===== config.mk =====
export PLATFORM = asap7
export DESIGN_NAME = move_sequencer
export DESIGN_NICKNAME = d
export VERILOG_FILES = /design/src/rtl/move_sequencer.sv
export SDC_FILE = /design/constraint.sdc
export NUM_CORES = 1
export LEC_CHECK = 0
export ABC_AREA = 1
export BUFFER_PORTS_ARGS = -buffer_cell BUFx2_ASAP7_75t_R
export CORE_ASPECT_RATIO = 1.2
export CORE_UTILIZATION = 60
export CORNER = TC
export CTS_CLUSTER_DIAMETER = 30
export CTS_CLUSTER_SIZE = 16
export DETAILED_ROUTE_END_ITERATION = 6
export GPL_ROUTABILITY_DRIVEN = 0
export PLACE_DENSITY = 0.91
export SETUP_SLACK_MARGIN = 40.0
export SLEW_MARGIN = 20
export SYNTH_ARGS = -nofsm -noshare
export SYNTH_HDL_FRONTEND = slang
export SYNTH_SLANG_ARGS = --single-unit

===== constraint.sdc =====
# times in ps, capacitances in fF
create_clock -name clk -period 440 [get_ports clk]
set_clock_uncertainty 15 [all_clocks]
set_input_delay 88 -clock clk [delete_from_list [all_inputs] [get_ports clk]]
set_output_delay 88 -clock clk [all_outputs]
set_load 0.5 [all_outputs]

===== src/rtl/move_sequencer.sv =====
// Tick-paced movement sequencer for a grid maze: on each step it looks up the
// legal exits of the current cell, picks a direction and advances one cell.
`timescale 1ns/1ps
module move_sequencer #(
    parameter int TICKS_PER_STEP = 4000000,
    parameter int CNT_W          = 22,
    parameter int GRID_W         = 28,
    parameter int GRID_H         = 31,
    parameter int START_X        = 13,
    parameter int START_Y        = 23
) (
    input  logic       clk,
    input  logic       reset,
    input  logic       enable,
    input  logic [3:0] req_dir,
    output logic       legal_req,
    output logic [4:0] legal_x,
    output logic [4:0] legal_y,
    input  logic       legal_ack,
    input  logic [3:0] legal_moves,
    output logic [4:0] pos_x,
    output logic [4:0] pos_y,
    output logic [3:0] move_dir,
    output logic       step_done,
    output logic       blocked
);

    typedef enum logic [1:0] {
        S_IDLE   = 2'd0,
        S_REQ    = 2'd1,
        S_DECIDE = 2'd2,
        S_MOVE   = 2'd3
    } state_t;

    localparam logic [3:0]       DIR_L    = 4'b0001;
    localparam logic [3:0]       DIR_R    = 4'b0010;
    localparam logic [3:0]       DIR_U    = 4'b0100;
    localparam logic [3:0]       DIR_D    = 4'b1000;
    localparam logic [4:0]       X_MAX    = 5'(GRID_W - 1);
    localparam logic [4:0]       Y_MAX    = 5'(GRID_H - 1);
    localparam logic [4:0]       X_RST    = 5'(START_X);
    localparam logic [4:0]       Y_RST    = 5'(START_Y);
    localparam logic [CNT_W-1:0] CNT_LAST = CNT_W'(TICKS_PER_STEP - 1);

    state_t           state_q,     state_d;
    logic [CNT_W-1:0] cnt_q,       cnt_d;
    logic [4:0]       pos_x_q,     pos_x_d;
    logic [4:0]       pos_y_q,     pos_y_d;
    logic [3:0]       dir_q,       dir_d;
    logic [3:0]       moves_q,     moves_d;
    logic             req_q,       req_d;
    logic [4:0]       lx_q,        lx_d;
    logic [4:0]       ly_q,        ly_d;
    logic             done_q,      done_d;
    logic             blocked_q,   blocked_d;
    logic             tick_s;
    logic             req_valid_s;

    // Zero or multiple request bits are treated as "no request".
    function automatic logic is_onehot4(input logic [3:0] v);
        logic r;
        case (v)
            DIR_L, DIR_R, DIR_U, DIR_D: r = 1'b1;
            default:                    r = 1'b0;
        endcase
        return r;
    endfunction

    function automatic logic [4:0] next_x(input logic [4:0] x, input logic [3:0] dir);
        logic [4:0] r;
        case (dir)
            DIR_L:   r = (x == 5'd0)  ? X_MAX : x - 5'd1;
            DIR_R:   r = (x == X_MAX) ? 5'd0  : x + 5'd1;
            default: r = x;
        endcase
        return r;
    endfunction

    function automatic logic [4:0] next_y(input logic [4:0] y, input logic [3:0] dir);
        logic [4:0] r;
        case (dir)
            DIR_U:   r = (y == 5'd0)  ? Y_MAX : y - 5'd1;
            DIR_D:   r = (y == Y_MAX) ? 5'd0  : y + 5'd1;
            default: r = y;
        endcase
        return r;
    endfunction

    assign tick_s      = enable && (cnt_q == CNT_LAST);
    assign req_valid_s = is_onehot4(req_dir) && ((req_dir & moves_q) != 4'b0000);

    // Step-rate counter: free-runs while enabled, held at zero otherwise.
    always_comb begin
        cnt_d = cnt_q;
        if (!enable) begin
            cnt_d = '0;
        end else if (cnt_q == CNT_LAST) begin
            cnt_d = '0;
        end else begin
            cnt_d = cnt_q + CNT_W'(1);
        end
    end

    // Sequencer next-state and registered-output logic.
    always_comb begin
        state_d   = state_q;
        pos_x_d   = pos_x_q;
        pos_y_d   = pos_y_q;
        dir_d     = dir_q;
        moves_d   = moves_q;
        req_d     = req_q;
        lx_d      = lx_q;
        ly_d      = ly_q;
        done_d    = 1'b0;
        blocked_d = blocked_q;
        case (state_q)
            S_IDLE: begin
                // Ticks arriving outside IDLE are simply lost.
                if (tick_s) begin
                    state_d = S_REQ;
                    req_d   = 1'b1;
                    lx_d    = pos_x_q;
                    ly_d    = pos_y_q;
                end else begin
                    state_d = S_IDLE;
                end
            end
            S_REQ: begin
                if (legal_ack) begin
                    moves_d = legal_moves;
                    req_d   = 1'b0;
                    state_d = S_DECIDE;
                end else begin
                    state_d = S_REQ;
                end
            end
            S_DECIDE: begin
                if (req_valid_s) begin
                    dir_d   = req_dir;
                    state_d = S_MOVE;
                end else if ((dir_q & moves_q) != 4'b0000) begin
                    state_d = S_MOVE;
                end else begin
                    blocked_d = 1'b1;
                    done_d    = 1'b1;
                    state_d   = S_IDLE;
                end
            end
            S_MOVE: begin
                pos_x_d   = next_x(pos_x_q, dir_q);
                pos_y_d   = next_y(pos_y_q, dir_q);
                blocked_d = 1'b0;
                done_d    = 1'b1;
                state_d   = S_IDLE;
            end
            default: begin
                state_d = S_IDLE;
                req_d   = 1'b0;
            end
        endcase
    end

    // State and output registers; reset abandons any step in flight.
    always_ff @(posedge clk or posedge reset) begin
        if (reset) begin
            state_q   <= S_IDLE;
            cnt_q     <= '0;
            pos_x_q   <= X_RST;
            pos_y_q   <= Y_RST;
            dir_q     <= DIR_L;
            moves_q   <= 4'b0000;
            req_q     <= 1'b0;
            lx_q      <= X_RST;
            ly_q      <= Y_RST;
            done_q    <= 1'b0;
            blocked_q <= 1'b0;
        end else begin
            state_q   <= state_d;
            cnt_q     <= cnt_d;
            pos_x_q   <= pos_x_d;
            pos_y_q   <= pos_y_d;
            dir_q     <= dir_d;
            moves_q   <= moves_d;
            req_q     <= req_d;
            lx_q      <= lx_d;
            ly_q      <= ly_d;
            done_q    <= done_d;
            blocked_q <= blocked_d;
        end
    end

    assign legal_req = req_q;
    assign legal_x   = lx_q;
    assign legal_y   = ly_q;
    assign pos_x     = pos_x_q;
    assign pos_y     = pos_y_q;
    assign move_dir  = dir_q;
    assign step_done = done_q;
    assign blocked   = blocked_q;

endmodule


===== asap7_excerpts/config.mk =====
# From asap7/config.mk (excerpt)
# A value set with ?= is a default, which the design's own settings replace.
export DONT_USE_CELLS          = *x1p*_ASAP7* *xp*_ASAP7*
export DONT_USE_CELLS          += SDF* ICG*
export IO_PLACER_H             ?= M4
export IO_PLACER_V             ?= M5
export PLACE_DENSITY ?= 0.60
export MIN_ROUTING_LAYER       ?= M2
export MIN_CLK_ROUTING_LAYER   ?= M4
export MAX_ROUTING_LAYER       ?= M7

===== asap7_excerpts/tech.lef =====
# From asap7/lef/asap7_tech_1x_201209.lef (excerpt)
LAYER M1
  TYPE ROUTING ;
  DIRECTION VERTICAL ;
  PITCH 0.036 ;
  WIDTH 0.018 ;
END M1
LAYER M2
  TYPE ROUTING ;
  DIRECTION HORIZONTAL ;
  WIDTH 0.018 ;
  PITCH 0.045 0.036 ;
END M2
LAYER M3
  TYPE ROUTING ;
  DIRECTION VERTICAL ;
  PITCH 0.036 ;
  WIDTH 0.018 ;
END M3
LAYER M4
  TYPE ROUTING ;
  DIRECTION HORIZONTAL ;
  PITCH 0.048 ;
  WIDTH 0.024 ;
END M4
LAYER M5
  TYPE ROUTING ;
  DIRECTION VERTICAL ;
  PITCH 0.048 ;
  WIDTH 0.024 ;
END M5
LAYER M6
  TYPE ROUTING ;
  DIRECTION HORIZONTAL ;
  PITCH 0.064 ;
  WIDTH 0.032 ;
END M6
LAYER M7
  TYPE ROUTING ;
  DIRECTION VERTICAL ;
  PITCH 0.064 ;
  WIDTH 0.032 ;
  TYPE ROUTING ;
  DIRECTION VERTICAL ;
END M7
# From asap7/lef/asap7sc7p5t_28_R_1x_220121a.lef (excerpt)
SITE asap7sc7p5t
  CLASS CORE ;
  SIZE 0.054 BY 0.270 ;
END asap7sc7p5t

===== asap7_excerpts/setRC.tcl =====
# From asap7/setRC.tcl (excerpt)
# Resistance in kohm and capacitance in fF, per um of wire. Final timing uses extracted values instead.
set_layer_rc -layer M2 -resistance 4.62311E-02 -capacitance 1.84542E-01
set_layer_rc -layer M3 -resistance 3.63251E-02 -capacitance 1.53955E-01
set_layer_rc -layer M4 -resistance 2.03083E-02 -capacitance 1.89434E-01
set_layer_rc -layer M5 -resistance 1.93005E-02 -capacitance 1.71593E-01
set_layer_rc -layer M6 -resistance 1.18619E-02 -capacitance 1.76146E-01
set_layer_rc -layer M7 -resistance 1.25311E-02 -capacitance 1.47030E-01
set_wire_rc -signal -resistance 3.23151E-02 -capacitance 1.73323E-01
set_wire_rc -clock -resistance 5.13971E-02 -capacitance 1.44549E-01

===== asap7_excerpts/cells.lib =====
/* An excerpt, not the whole library; the values are those that the flow read. It holds, for a
   selection of cell families, the type with the most total area after synthesis (run 1). It also
   covers part of the worst setup path after synthesis (run 1). Delay tables are given for some arcs
   of that path, cut to the rows and columns near its slews and loads. Of an arc's conditions, only
   those that set its delay on the path are kept. Further tables are examples, with their first few
   index points only. All files have the units and conditions of the first. Everything else is left
   out. */
/* asap7/lib/NLDM/asap7sc7p5t_INVBUF_RVT_TT_nldm_220122.lib.gz */
library (asap7sc7p5t_INVBUF_RVT_TT_nldm_211120) {
  delay_model : table_lookup;
  capacitive_load_unit (1,ff);
  leakage_power_unit : "1pW";
  time_unit : "1ps";
  voltage_unit : "1V";
  nom_temperature : 25;
  nom_voltage : 0.7;
  operating_conditions (PVT_0P7V_25C) {
    process : 1;
    temperature : 25;
    voltage : 0.7;
  }
  lu_table_template (delay_template_7x7_x1) {
    variable_1 : input_net_transition;
    variable_2 : total_output_net_capacitance;
  }
  cell (BUFx6f_ASAP7_75t_R) {
    area : 0.1458;
    pin (Y) {
      direction : output;
      function : "A";
      max_capacitance : 184.32;
      timing () {
        related_pin : "A";
        timing_sense : positive_unate;
        timing_type : combinational;
        cell_rise (delay_template_7x7_x1) {
          index_1 ("20, 40, 80");
          index_2 ("2.88, 5.76, 11.52");
          values ( \
            "19.7255, 22.1322, 26.3731", \
            "24.7103, 27.1907, 31.4782", \
            "31.5073, 34.1041, 38.4662" \
          );
        }
      }
    }
    pin (A) {
      direction : input;
      capacitance : 1.20287;
    }
  }
}
/* asap7/lib/NLDM/asap7sc7p5t_OA_RVT_TT_nldm_211120.lib.gz */
library (asap7sc7p5t_OA_RVT_TT_nldm_211120) {
  lu_table_template (delay_template_7x7_x1) {
    variable_1 : input_net_transition;
    variable_2 : total_output_net_capacitance;
  }
  cell (OAI21x1_ASAP7_75t_R) {
    area : 0.11664;
    leakage_power () {
      value : 140.085;
    }
    pin (Y) {
      direction : output;
      function : "(!A1 * !A2) + (!B)";
      max_capacitance : 46.08;
      timing () {
        related_pin : "B";
        timing_sense : negative_unate;
        timing_type : combinational;
        when : "(!A1 * A2)";
        cell_rise (delay_template_7x7_x1) {
          index_1 ("10, 20, 40");
          index_2 ("0.72, 1.44");
          values ( \
            "7.60253, 9.22537", \
            "10.0604, 12.2765", \
            "13.3827, 16.5399" \
          );
        }
      }
    }
    pin (A1) {
      direction : input;
      capacitance : 1.1124;
    }
    pin (A2) {
      direction : input;
      capacitance : 0.952497;
    }
    pin (B) {
      direction : input;
      capacitance : 1.25069;
    }
  }
}
/* asap7/lib/NLDM/asap7sc7p5t_SEQ_RVT_TT_nldm_220123.lib */
library (asap7sc7p5t_SEQ_RVT_TT_nldm_220123) {
  lu_table_template (delay_template_7x7) {
    variable_1 : input_net_transition;
    variable_2 : total_output_net_capacitance;
  }
  power_lut_template (passive_power_template_7x1) {
    variable_1 : input_transition_time;
  }
  cell (DFFASRHQNx1_ASAP7_75t_R) {
    area : 0.37908;
    leakage_power () {
      value : 288.555;
    }
    pin (QN) {
      direction : output;
      function : "IQN";
      max_capacitance : 46.08;
      timing () {
        related_pin : "CLK";
        timing_sense : non_unate;
        timing_type : rising_edge;
        cell_rise (delay_template_7x7) {
          index_1 ("5, 10");
          index_2 ("1.44, 2.88, 5.76, 11.52");
          values ( \
            "56.4726, 65.0016, 79.1087, 103.387", \
            "58.1956, 66.7304, 80.8384, 105.117" \
          );
        }
      }
    }
    pin (CLK) {
      direction : input;
      capacitance : 0.462899;
      internal_power () {
        when : "(!D * !RESETN * !SETN * !QN)";
        rise_power (passive_power_template_7x1) {
          index_1 ("5, 10");
          values ( \
            "0.267014, 0.264108" \
          );
        }
      }
    }
    pin (D) {
      direction : input;
      capacitance : 0.561679;
    }
    pin (RESETN) {
      direction : input;
      capacitance : 0.73979;
    }
    pin (SETN) {
      direction : input;
      capacitance : 1.07945;
    }
    ff (IQN,IQNN) {
      clear : "!SETN";
      clocked_on : "CLK";
      next_state : "!D";
      preset : "!RESETN";
    }
  }
}
/* asap7/lib/NLDM/asap7sc7p5t_SIMPLE_RVT_TT_nldm_211120.lib.gz */
library (asap7sc7p5t_SIMPLE_RVT_TT_nldm_211120) {
  lu_table_template (delay_template_7x7_x1) {
    variable_1 : input_net_transition;
    variable_2 : total_output_net_capacitance;
  }
  cell (NAND2x2_ASAP7_75t_R) {
    area : 0.1458;
    pin (Y) {
      direction : output;
      function : "(!A) + (!B)";
      max_capacitance : 92.16;
      timing () {
        related_pin : "A";
        timing_sense : negative_unate;
        timing_type : combinational;
        cell_rise (delay_template_7x7_x1) {
          index_1 ("20, 40");
          index_2 ("2.88, 5.76");
          values ( \
            "18.69, 24.5359", \
            "25.2834, 32.0861" \
          );
        }
      }
    }
    pin (A) {
      direction : input;
      capacitance : 1.92205;
    }
    pin (B) {
      direction : input;
      capacitance : 2.03952;
    }
  }
  cell (NOR2x1_ASAP7_75t_R) {
    area : 0.08748;
    leakage_power () {
      value : 82.0628;
    }
    pin (Y) {
      direction : output;
      function : "(!A * !B)";
      max_capacitance : 46.08;
    }
    pin (A) {
      direction : input;
      capacitance : 1.00136;
    }
    pin (B) {
      direction : input;
      capacitance : 1.01718;
    }
  }
  cell (NOR2x2_ASAP7_75t_R) {
    area : 0.1458;
    pin (Y) {
      direction : output;
      function : "(!A * !B)";
      max_capacitance : 92.16;
      timing () {
        related_pin : "A";
        timing_sense : negative_unate;
        timing_type : combinational;
        cell_fall (delay_template_7x7_x1) {
          index_1 ("10, 20, 40, 80");
          index_2 ("1.44, 2.88, 5.76, 11.52, 23.04");
          values ( \
            "10.4477, 12.9059, 17.7242, 27.2258, 45.9804", \
            "13.5865, 16.426, 21.2654, 30.7164, 49.3939", \
            "18.053, 21.9103, 27.9938, 37.7915, 56.8479", \
            "24.284, 29.2631, 37.7358, 50.7992, 71.1425" \
          );
        }
      }
    }
    pin (A) {
      direction : input;
      capacitance : 1.93079;
    }
    pin (B) {
      direction : input;
      capacitance : 2.05083;
    }
  }
}

==> Word level (Yosys, flattened, before mapping) <==
Cells that the tools add are included.
{ "word_totals": {"ff_bits": 55, "input_bits": 12, "out_inout_bits": 27, "word_cells": 78} }
{ "classes": {"n_addsub": 5, "n_eq_ne": 18, "mux": 23, "bitwise": 2, "n_reduce_logical": 19} }
{ "ops": {"columns": ["cell", "n"], "rows": [
  ["22-bit 2-to-1 mux", 2],
  ["22-bit by 1-bit adder with 22-bit output, second input constant", 1],
  ["22-bit == test, second input constant", 1],
  ["5-bit 2-to-1 mux", 4],
  ["5-bit one-hot mux with 2 select lines", 2],
  ["5-bit by 1-bit adder with 5-bit output, second input constant", 2],
  ["5-bit == test, second input constant", 2],
  ["5-bit zero test", 2],
  ["2-bit AND reduction", 5],
  ["5-bit by 1-bit subtractor with 5-bit output, second input constant", 2],
  ["4-bit bitwise AND", 2],
  ["4-bit by 1-bit == test with 1-bit output, second input constant", 2],
  ["4-bit by 2-bit == test with 1-bit output, second input constant", 2],
  ["4-bit by 3-bit == test with 1-bit output, second input constant", 2],
  ["4-bit == test, second input constant", 2],
  ["1-bit 2-to-1 mux", 8],
  ["2-bit != test, second input constant", 4],
  ["2-bit one-hot mux with 4 select lines", 1],
  ["2-bit nonzero test", 4],
  ["4-bit nonzero test", 2],
  ["2-bit 2-to-1 mux", 3],
  ["1-bit one-hot mux with 2 select lines", 3],
  ["3-bit AND reduction", 2],
  ["2-bit == test, second input constant", 2],
  ["other kinds (4)", 5]
]} }

==> Logic depth before layout (Yosys ltp) <==
Gate-level depths: netlist (run 1).
{ "depth": {"depth_word": 6, "ltp_mapped": 8, "mapped_depth_nobuf": 8} }

==> Worst setup path after synthesis (run 1) <==
OpenSTA, ideal clock, no wires.
{ "synth_path": {"path_type": "flip-flop to flip-flop", "start": "register cnt_q[0]", "end": "register lx_q[4] (netlist: legal_x[4])", "setup_ps": 28.6, "t_arrival_ps": 233.9, "required_ps": 396.4, "setup_slack_ps": 162.5, "stages_incl_launch_ff": 8, "n_path_buf": 1, "period_less_slack_ps": 277.5, "cell_sequence": "DFFASRHQNx1 NOR2x2 NAND2x2 NOR2x2 NAND3x2 BUFx6f OAI21x1 OAI21x1"} }
{ "synth_between": {"elab_chain_len": 3} }
{ "synth_lines": {"columns": ["item", "line", "rtl"], "rows": [
  ["start, declared", "46", "logic [CNT_W-1:0] cnt_q, cnt_d;"],
  ["start signal, assigned", "179", "cnt_q <= cnt_d;"],
  ["22-bit == test", "89", "assign tick_s = enable && (cnt_q == CNT_LAST);"],
  ["1-bit logical AND", "89", null],
  ["2-bit AND reduction (no line)", null, null],
  ["end signal, assigned", "185", "lx_q <= lx_d;"],
  ["end, declared", "52", "logic [4:0] lx_q, lx_d;"]
]} }
No other way between the ends.
A chain may end at the register's enable or synchronous reset.

==> Final worst setup path (run 1) <==
{ "layout_path": {"start": "register pos_x_q[3] (netlist: pos_x[3])", "end": "output port pos_x[3]"} }
{ "layout_rtl": {"columns": ["item", "line", "rtl"], "rows": [
  ["start, declared", "47", "logic [4:0] pos_x_q, pos_x_d;"],
  ["start signal, assigned", "180", "pos_x_q <= pos_x_d;"],
  ["end, declared", "21", "output logic [4:0] pos_x,"]
]} }
No word-level cell between the ends.

==> The excerpt's cells in the synthesized netlist (run 1) <==
{ "synth_cell_usage": {"columns": ["cell_type", "n", "area_um2"], "rows": [
  ["DFFASRHQNx1", 55, 20.849],
  ["OAI21x1", 42, 4.899],
  ["NOR2x1", 46, 4.024],
  ["NOR2x2", 3, 0.437],
  ["NAND2x2", 2, 0.292],
  ["BUFx6f", 1, 0.146],
  ["types not in the excerpt (24)", 228, 19.406],
  ["total", 377, 50.053]
]} }

==> Worst setup path after synthesis (run 1), arc by arc <==
OpenSTA, ideal clock, no wires.
{ "synth_launch": {"path_type": "flip-flop to flip-flop", "launch_clk_at_ps": 0.0} }
{ "synth_path_arcs": {"columns": ["cell_type", "pins", "edge_in_out", "input_slew_ps", "load_cap_fF", "cell_delay_ps", "t_out_ps"], "rows": [
  ["DFFASRHQNx1", "CLK -> QN", "rise -> rise", 0.0, 3.93, 68.4, 68.4],
  ["NOR2x2", "A -> Y", "rise -> fall", 48.0, 2.47, 22.2, 90.6],
  ["NAND2x2", "A -> Y", "fall -> rise", 22.5, 5.01, 23.9, 114.5],
  ["NOR2x2", "A -> Y", "rise -> fall", 30.7, 9.12, 30.5, 145.0],
  ["NAND3x2", "C -> Y", "fall -> rise", 39.1, 5.88, 36.4, 181.5],
  ["BUFx6f", "A -> Y", "rise -> rise", 43.3, 9.52, 30.6, 212.0],
  ["OAI21x1", "A2 -> Y", "rise -> fall", 19.1, 1.25, 12.7, 224.7],
  ["OAI21x1", "B -> Y", "fall -> rise", 18.5, 0.56, 9.2, 233.9]
]} }
{ "synth_capture": {"t_arrival_ps": 233.9, "required_ps": 396.4, "setup_slack_ps": 162.5} }

==> impl_metrics.yaml, run 1 <==
worst_setup_path:
  crit_required_ps: 337
  slowest_stage: "DFFASRHQNx1"
  arrival_ps: 223
  endpoint_kind: "output port"
  reg2reg_from: "cnt_q[0]"
  cp_max_fo: 5
  critPathLaunchType: "flop"
  startpoint: "pos_x[3]"
  slowest_delay_ps: 90
  cp_cell_sequence: "INVx1 > BUFx2"
  crit_type: "flop to output port"
finish:
  mostFrequentLayoutCells: "62 x INVx1, 55 x DFFASRHQNx1, 55 x TIEHIx1, 46 x NOR2x1, 45 x NAND2x1"
  nets: 480
  drive_above_1_share_pct: 20.7
  antennaDiodeCount: 0
  final_common_cell: "INVx1"
  synthToLayoutAreaGrowth_pct: 14.6
  fin_cells: 541
  fill_cells: 400
route:
  ant_nets: 0
  dr.pass1.iters: 4
  drt_iter0_drc: 43
  route.detailed.drc: 0
  routed_via_density: 6.03
  routed_wl_um: 807
  vias: 3261
  wl_per_cell_um: 1.49
place:
  portBuffers: 38
  place_inst: 533
  hpwl_um: 644
yosys:
  synth_area_um2: 50.1
  async_flop_share_pct: 100
  avgSynthCellArea_um2: 0.133
  syn_inst: 377
  yosys.cell_types.count: 30
  synth_seq_cells: 55
  seq_area_frac_synth_pct: 41.7
  ys.flop_type: "DFFASRHQNx1"
  yosysWarnings: 1
cts:
  cts_setup_buffers: 0
  clk-insertion-delay-late_ps: 62
  h-tree-depth: 2
  ctsHoldBuffers: 0
  cts_buffers: 5
  clockBufferDepth: 2
  cts.sinks: 55
  cts_resized: 0
  root_buffer: "BUFx2"
  clk_pin_slew_ps: 51
  cts_tree: "done"
timing:
  finalSetupTns_ps: 0
  final-max-slew-violation-count: 0
  relSlewSlack_pct: 37.4
  min_period_ps: 326
  finalHoldViolations: 0
  fin_crit_sh_pct: 74.2
  worst_slew_pin_slew_ps: 200
  setup_viol: 0
  max_freq_ghz: 3.06
  grt_setup_unrepaired: "false"
die:
  start_util_pct: 62.3
  fp.dieH_um: 12.0
  die_w_um: 10.3
  die-area_um2: 124
  rows: 36
  core_um2: 80.3
  pin_count: 39
outcome:
  status: "finished, final reports clean"
global_routing:
  use_m4_pct: 1.99
  grt_use_m3_pct: 17.8
  use_m2_pct: 17.7
  grt_pass1_vias: 3117
  grt_overflow: 0
  grt_pass1_wl_um: 1370
  busiest_layer: "M3"
  grt_max_degree: 41
  grt.total_usage_pct: 8.22
power_and_ir_drop:
  p_total_w: 0.000357
  ir_drop_mv: 2.62
  p_leak_nw: 39.1
  powerDensity_mw_per_mm2: 6230
run:
  maxCapViolations: 0
worst_hold_path:
  min_path_type: "input pin to flop"
  hold_start: "legal_moves[2]"
cell usage after synthesis (2+ instances only):
cell type | number | area (um^2)
NOR3x1 | 4 | 0.642
AND4x1 | 4 | 0.408
XOR2x2 | 8 | 1.28
OA21x2 | 10 | 1.02
AO21x1 | 13 | 1.14
OR3x1 | 6 | 0.525
NAND3x1 | 2 | 0.321
AND3x1 | 20 | 1.75
NOR2x1 | 46 | 4.02
INVx1 | 63 | 2.76
BUFx2 | 7 | 0.510
NAND2x1 | 45 | 3.94
AOI21x1 | 13 | 1.52
XNOR2x2 | 4 | 0.642
INVx2 | 4 | 0.233
OAI21x1 | 42 | 4.90
DFFASRHQNx1 | 55 | 20.8
NOR2x2 | 3 | 0.437
NAND2x2 | 2 | 0.292
AOI22x1 | 4 | 0.583
AND2x2 | 13 | 1.14
layout make-up:
type	count	area [um^2]	share of cell area [%]
inverters	69	3.18	5.54
tie cells	55	2.41	4.19
clock buffers	6	0.569	0.991
multi-input cells	242	25.1	43.8
clock inverters	2	0.175	0.305
flip-flops and latches	55	20.8	36.3
well taps	72	2.10	3.66
repair buffers	40	2.95	5.13
report_power, final:
group / total (W) / switching (W) / internal, W / leakage (nW)
Clock: 0.0000719 / 0.0000484 / 0.0000235 / 0.853
Combinational: 0.000142 / 0.0000829 / 0.0000596 / 29.7
Sequential: 0.000143 / 0.0000199 / 0.000123 / 8.48
Total: 0.000357 / 0.000151 / 0.000206 / 39.1
per-layer routing:
metal  share of wire [%]  wire length, um  up-vias
M1                     -                -     1307
M4                   7.3               59       26
M6                     0                0        0
M3                    54              437      144
M7                     0                0        -
M5                   2.6               21        2
M2                    36              287     1782
critical path: cells and delay by family (launching register included):
family / cells / cell delay [ps]
flip-flops: 1 / 90
buffers and inverters: 2 / 71
sequential cells by signal (all words and copies together) (netlist names):
| register | count |
|---|---|
| cnt_q | 22 |
| legal_x | 5 |
| legal_y | 5 |
| pos_x | 5 |
| pos_y | 5 |
| move_dir | 4 |
| moves_q | 4 |
| state_q | 2 |
| blocked | 1 |
| legal_req | 1 |
| step_done | 1 |
kinds of logic (layout without fill, tap and decap cells):
group	Yosys count	after routing	share of synthesized area (%)
other cells	1	55	0.0874
buf+inv	79	117	8.04
compound gates	84	84	18.9
simple gates	146	146	27.5
xor+xnor	12	12	3.85
flops	55	55	41.7
metrics by stage:
| stage | util (%) | instance area (um^2) | hold WS [ps] | setup WS (ps) |
|---|---|---|---|---|
| after global placement | 70.5 | 56.6 | 43.4 | 134 |
| after CTS | 71.4 | 57.4 | 21.7 | 114 |
| final | 71.4 | 57.4 | 22.6 | 114 |
| after global routing | 71.4 | 57.4 | 19.0 | 105 |
| after floorplan | - | 52.4 | 41.2 | 102 |
| after detailed placement | 70.5 | 56.6 | 44.5 | 127 |
path summary, 6_finish.rpt:
check,endpoint,slack [ps],cells past startpoint
max in group asynchronous,cnt_q[10],250,3
hold reg to reg,legal_x[4],41,1
setup / recovery,pos_x[3],114,2
setup reg to reg,cnt_q[19],120,6
hold / removal,moves_q[2],23,2
min in group asynchronous,legal_y[3],50,2
No activity file was read; power rests on OpenSTA's default activity.
==> run 2, diff against run 1 <==
--- a/config.mk
+++ b/config.mk
@@ -5,10 +5,10 @@
 export SDC_FILE = /design/constraint.sdc
 export NUM_CORES = 1
 export LEC_CHECK = 0
-export ABC_AREA = 1
+export ABC_AREA = 0
 export BUFFER_PORTS_ARGS = -buffer_cell BUFx2_ASAP7_75t_R
 export CORE_ASPECT_RATIO = 1.2
-export CORE_UTILIZATION = 60
+export CORE_UTILIZATION = 59
 export CORNER = TC
 export CTS_CLUSTER_DIAMETER = 30
 export CTS_CLUSTER_SIZE = 16
==> constraint.sdc (replaced) <==
# times in ps, capacitances in fF
create_clock -name clk -period 305 [get_ports clk]
set_clock_uncertainty 15 [all_clocks]
set_input_delay 61 -clock clk [delete_from_list [all_inputs] [get_ports clk]]
set_output_delay 61 -clock clk [all_outputs]
set_load 0.5 [all_outputs]
==> impl_metrics.yaml, run 2 <==
timing:
  final-max-slew-violation-count: 0
  fin_crit_sh_pct: 109
  worst_slack_ps: -26.3
  grt_setup_unrepaired: "true"
  whs_ps: 6.50
  finalSetupTns_ps: -273
  max_freq_ghz: 3.02
  min_period_ps: 331
  worst_slew_pin_slew_ps: 163
  relSlewSlack_pct: 49.2
  finalHoldViolations: 0
  setup_viol: 18
cts:
  h-tree-depth: 2
  cts_buffers: 5
  cts.sinks: 55
  clockBufferDepth: 2
  root_buffer: "BUFx2"
  clk_pin_slew_ps: 46
  cts_tree: "done"
  clk-insertion-delay-late_ps: 61
finish:
  fin_cells: 558
  final_common_cell: "BUFx3"
  regMostFlops: "cnt_q"
  synthToLayoutAreaGrowth_pct: 35.1
  finish.instance_area_um2: 60.8
  nets: 500
  antennaDiodeCount: 0
  drive_above_1_share_pct: 45.3
  mostFrequentLayoutCells: "77 x BUFx3, 55 x DFFASRHQNx1, 55 x TIEHIx1, 45 x BUFx2"
  largest_reg_flops: 22
power_and_ir_drop:
  ir_drop_mv: 4.16
  p_total_w: 0.000775
  p_leak_nw: 53.4
  powerDensity_mw_per_mm2: 12800
yosys:
  yosys.cell_types.count: 32
  synth_top_area_cell: "DFFASRHQNx1"
  seq_area_frac_synth_pct: 46.4
  synth_area_um2: 45.0
  avgSynthCellArea_um2: 0.141
  yosys-top-cells-count: "55 x DFFASRHQNx1, 42 x INVx1, 40 x NAND2x1, 27 x AND3x1, 25 x OA21x2"
  yosysWarnings: 1
  ys_top_cells_by_area: "DFFASRHQNx1 46%, NAND2x1 7.8%, OA21x2 5.7%"
  syn_inst: 319
  synth_seq_cells: 55
  synth_most_common_cell: "DFFASRHQNx1"
  ys.flop_type: "DFFASRHQNx1"
  yosysTopAreaCellShare_pct: 46.4
  async_flop_share_pct: 100
die:
  core_um2: 75.0
  die-area_um2: 115
  rows: 35
  start_util_pct: 59.9
  die_w_um: 9.97
  pin_count: 39
  fp.dieH_um: 11.6
worst_setup_path:
  cp_cell_sequence: "OR5x1 > OR5x1 > BUFx3 > OR4x1 > NAND2x1 > AND3x1"
  cp_max_fo: 5
  critPathLaunchType: "flop"
  slowest_delay_ps: 72
  crit_type: "flop to flop"
  crit_required_ps: 333
  arrival_ps: 360
  slowest_stage: "DFFASRHQNx1"
  endpoint_kind: "flop"
  cp_common_cell: "OR5x1"
route:
  routed_via_density: 6.62
  wl_per_cell_um: 1.85
  drt_iter0_drc: 58
  dr.pass1.iters: 3
  vias: 3693
  route.detailed.drc: 0
  ant_nets: 0
  routed_wl_um: 1040
global_routing:
  grt_max_degree: 32
  grt.total_usage_pct: 9.50
  grt_overflow: 0
  grt_pass1_wl_um: 1460
  grt_pass1_vias: 3283
worst_hold_path:
  min_path_type: "input pin to flop"
outcome:
  status: "finished with violations"
  violations: "setup timing"
place:
  place_inst: 496
  hpwl_um: 597
  portBuffers: 38
  place_area_um2: 53.8
run:
  maxCapViolations: 0
run 2: cell types whose count changed after synthesis, moves of 10 or more:
cell	previous run	this run
NOR2x1	46	3
OR3x1	6	18
OR2x2	0	12
INVx1	63	42
OAI21x1	42	6
OA21x2	10	25
AOI21x1	13	3
run 2: final cells by class:
type / count / area (um^2)
flip-flops and latches: 55 / 20.8
repair buffers: 123 / 10.5
tie cells: 55 / 2.41
clock buffers: 7 / 0.744
fillers: 284 / 14.3
well taps: 70 / 2.04
inverters: 42 / 2.00
multi-input cells: 206 / 22.2
run 2: timing repair:
item                       in CTS  in global routing
hold endpoints to repair        0                  3
setup buffers                  27                 23
pin swaps                      23                 23
setup endpoints to repair      51                 48
gates cloned                    2                  0
resized for setup              15                 21
hold buffers                    0                  3
run 2: path summary, 6_finish.rpt:
check | startpoint | to | slack [ps] | depth (start not counted)
max | cnt_q[4] | cnt_q[18] | -26 | 6
min | req_dir[2] | move_dir[2] | 6 | 2
max reg2reg | cnt_q[4] | cnt_q[18] | -26 | 6
min reg2reg | legal_y[2] | legal_y[2] | 53 | 2
max in group asynchronous | reset | cnt_q[1] | 164 | 3
min in group asynchronous | reset | cnt_q[19] | 15 | 2
run 2: per-layer routing:
layer  vias up  wire [um]  global-route usage (%)
M1        1359          -                       -
M2        1977        309                    19.1
M3         313        572                    22.1
M4          44        117                    2.05
M5           0         36                    2.52
M6           0          0                       0
M7           -          0                       0
run 2: power breakdown:
group	leakage, nW	internal [W]	switching, W
sequential	9.02	0.000212	0.0000316
clock	0.887	0.0000415	0.0000647
combinational	43.5	0.000228	0.000197
run 2: worst max-delay path, delay by kind of cell, from the launching register on:
kind,cells,cell delay [ps]
simple gates,5,204
flops,1,72
buf+inv,1,23
run 2: logic make-up (layout without fill, tap and decap cells):
| kind of cell | count (synthesis) | after routing | share of synthesized area [%] |
|---|---|---|---|
| buffers and inverters | 57 | 172 | 6.55 |
| xor gates and xnor gates | 8 | 8 | 2.85 |
| other | 1 | 55 | 0.0973 |
| and+or+nand+nor | 133 | 133 | 27.2 |
| AOI/OAI and AO/OA | 65 | 65 | 16.9 |
| DFF | 55 | 55 | 46.4 |
run 2: metrics by stage:
step | setup WS [ps] | util (%)
floorplan | -43.1 | -
global placement | -5.34 | 71.7
detailed placement | -12.3 | 71.7
CTS | -20.4 | 76.8
global route | -32.6 | 81.0
finish | -26.3 | 81.0
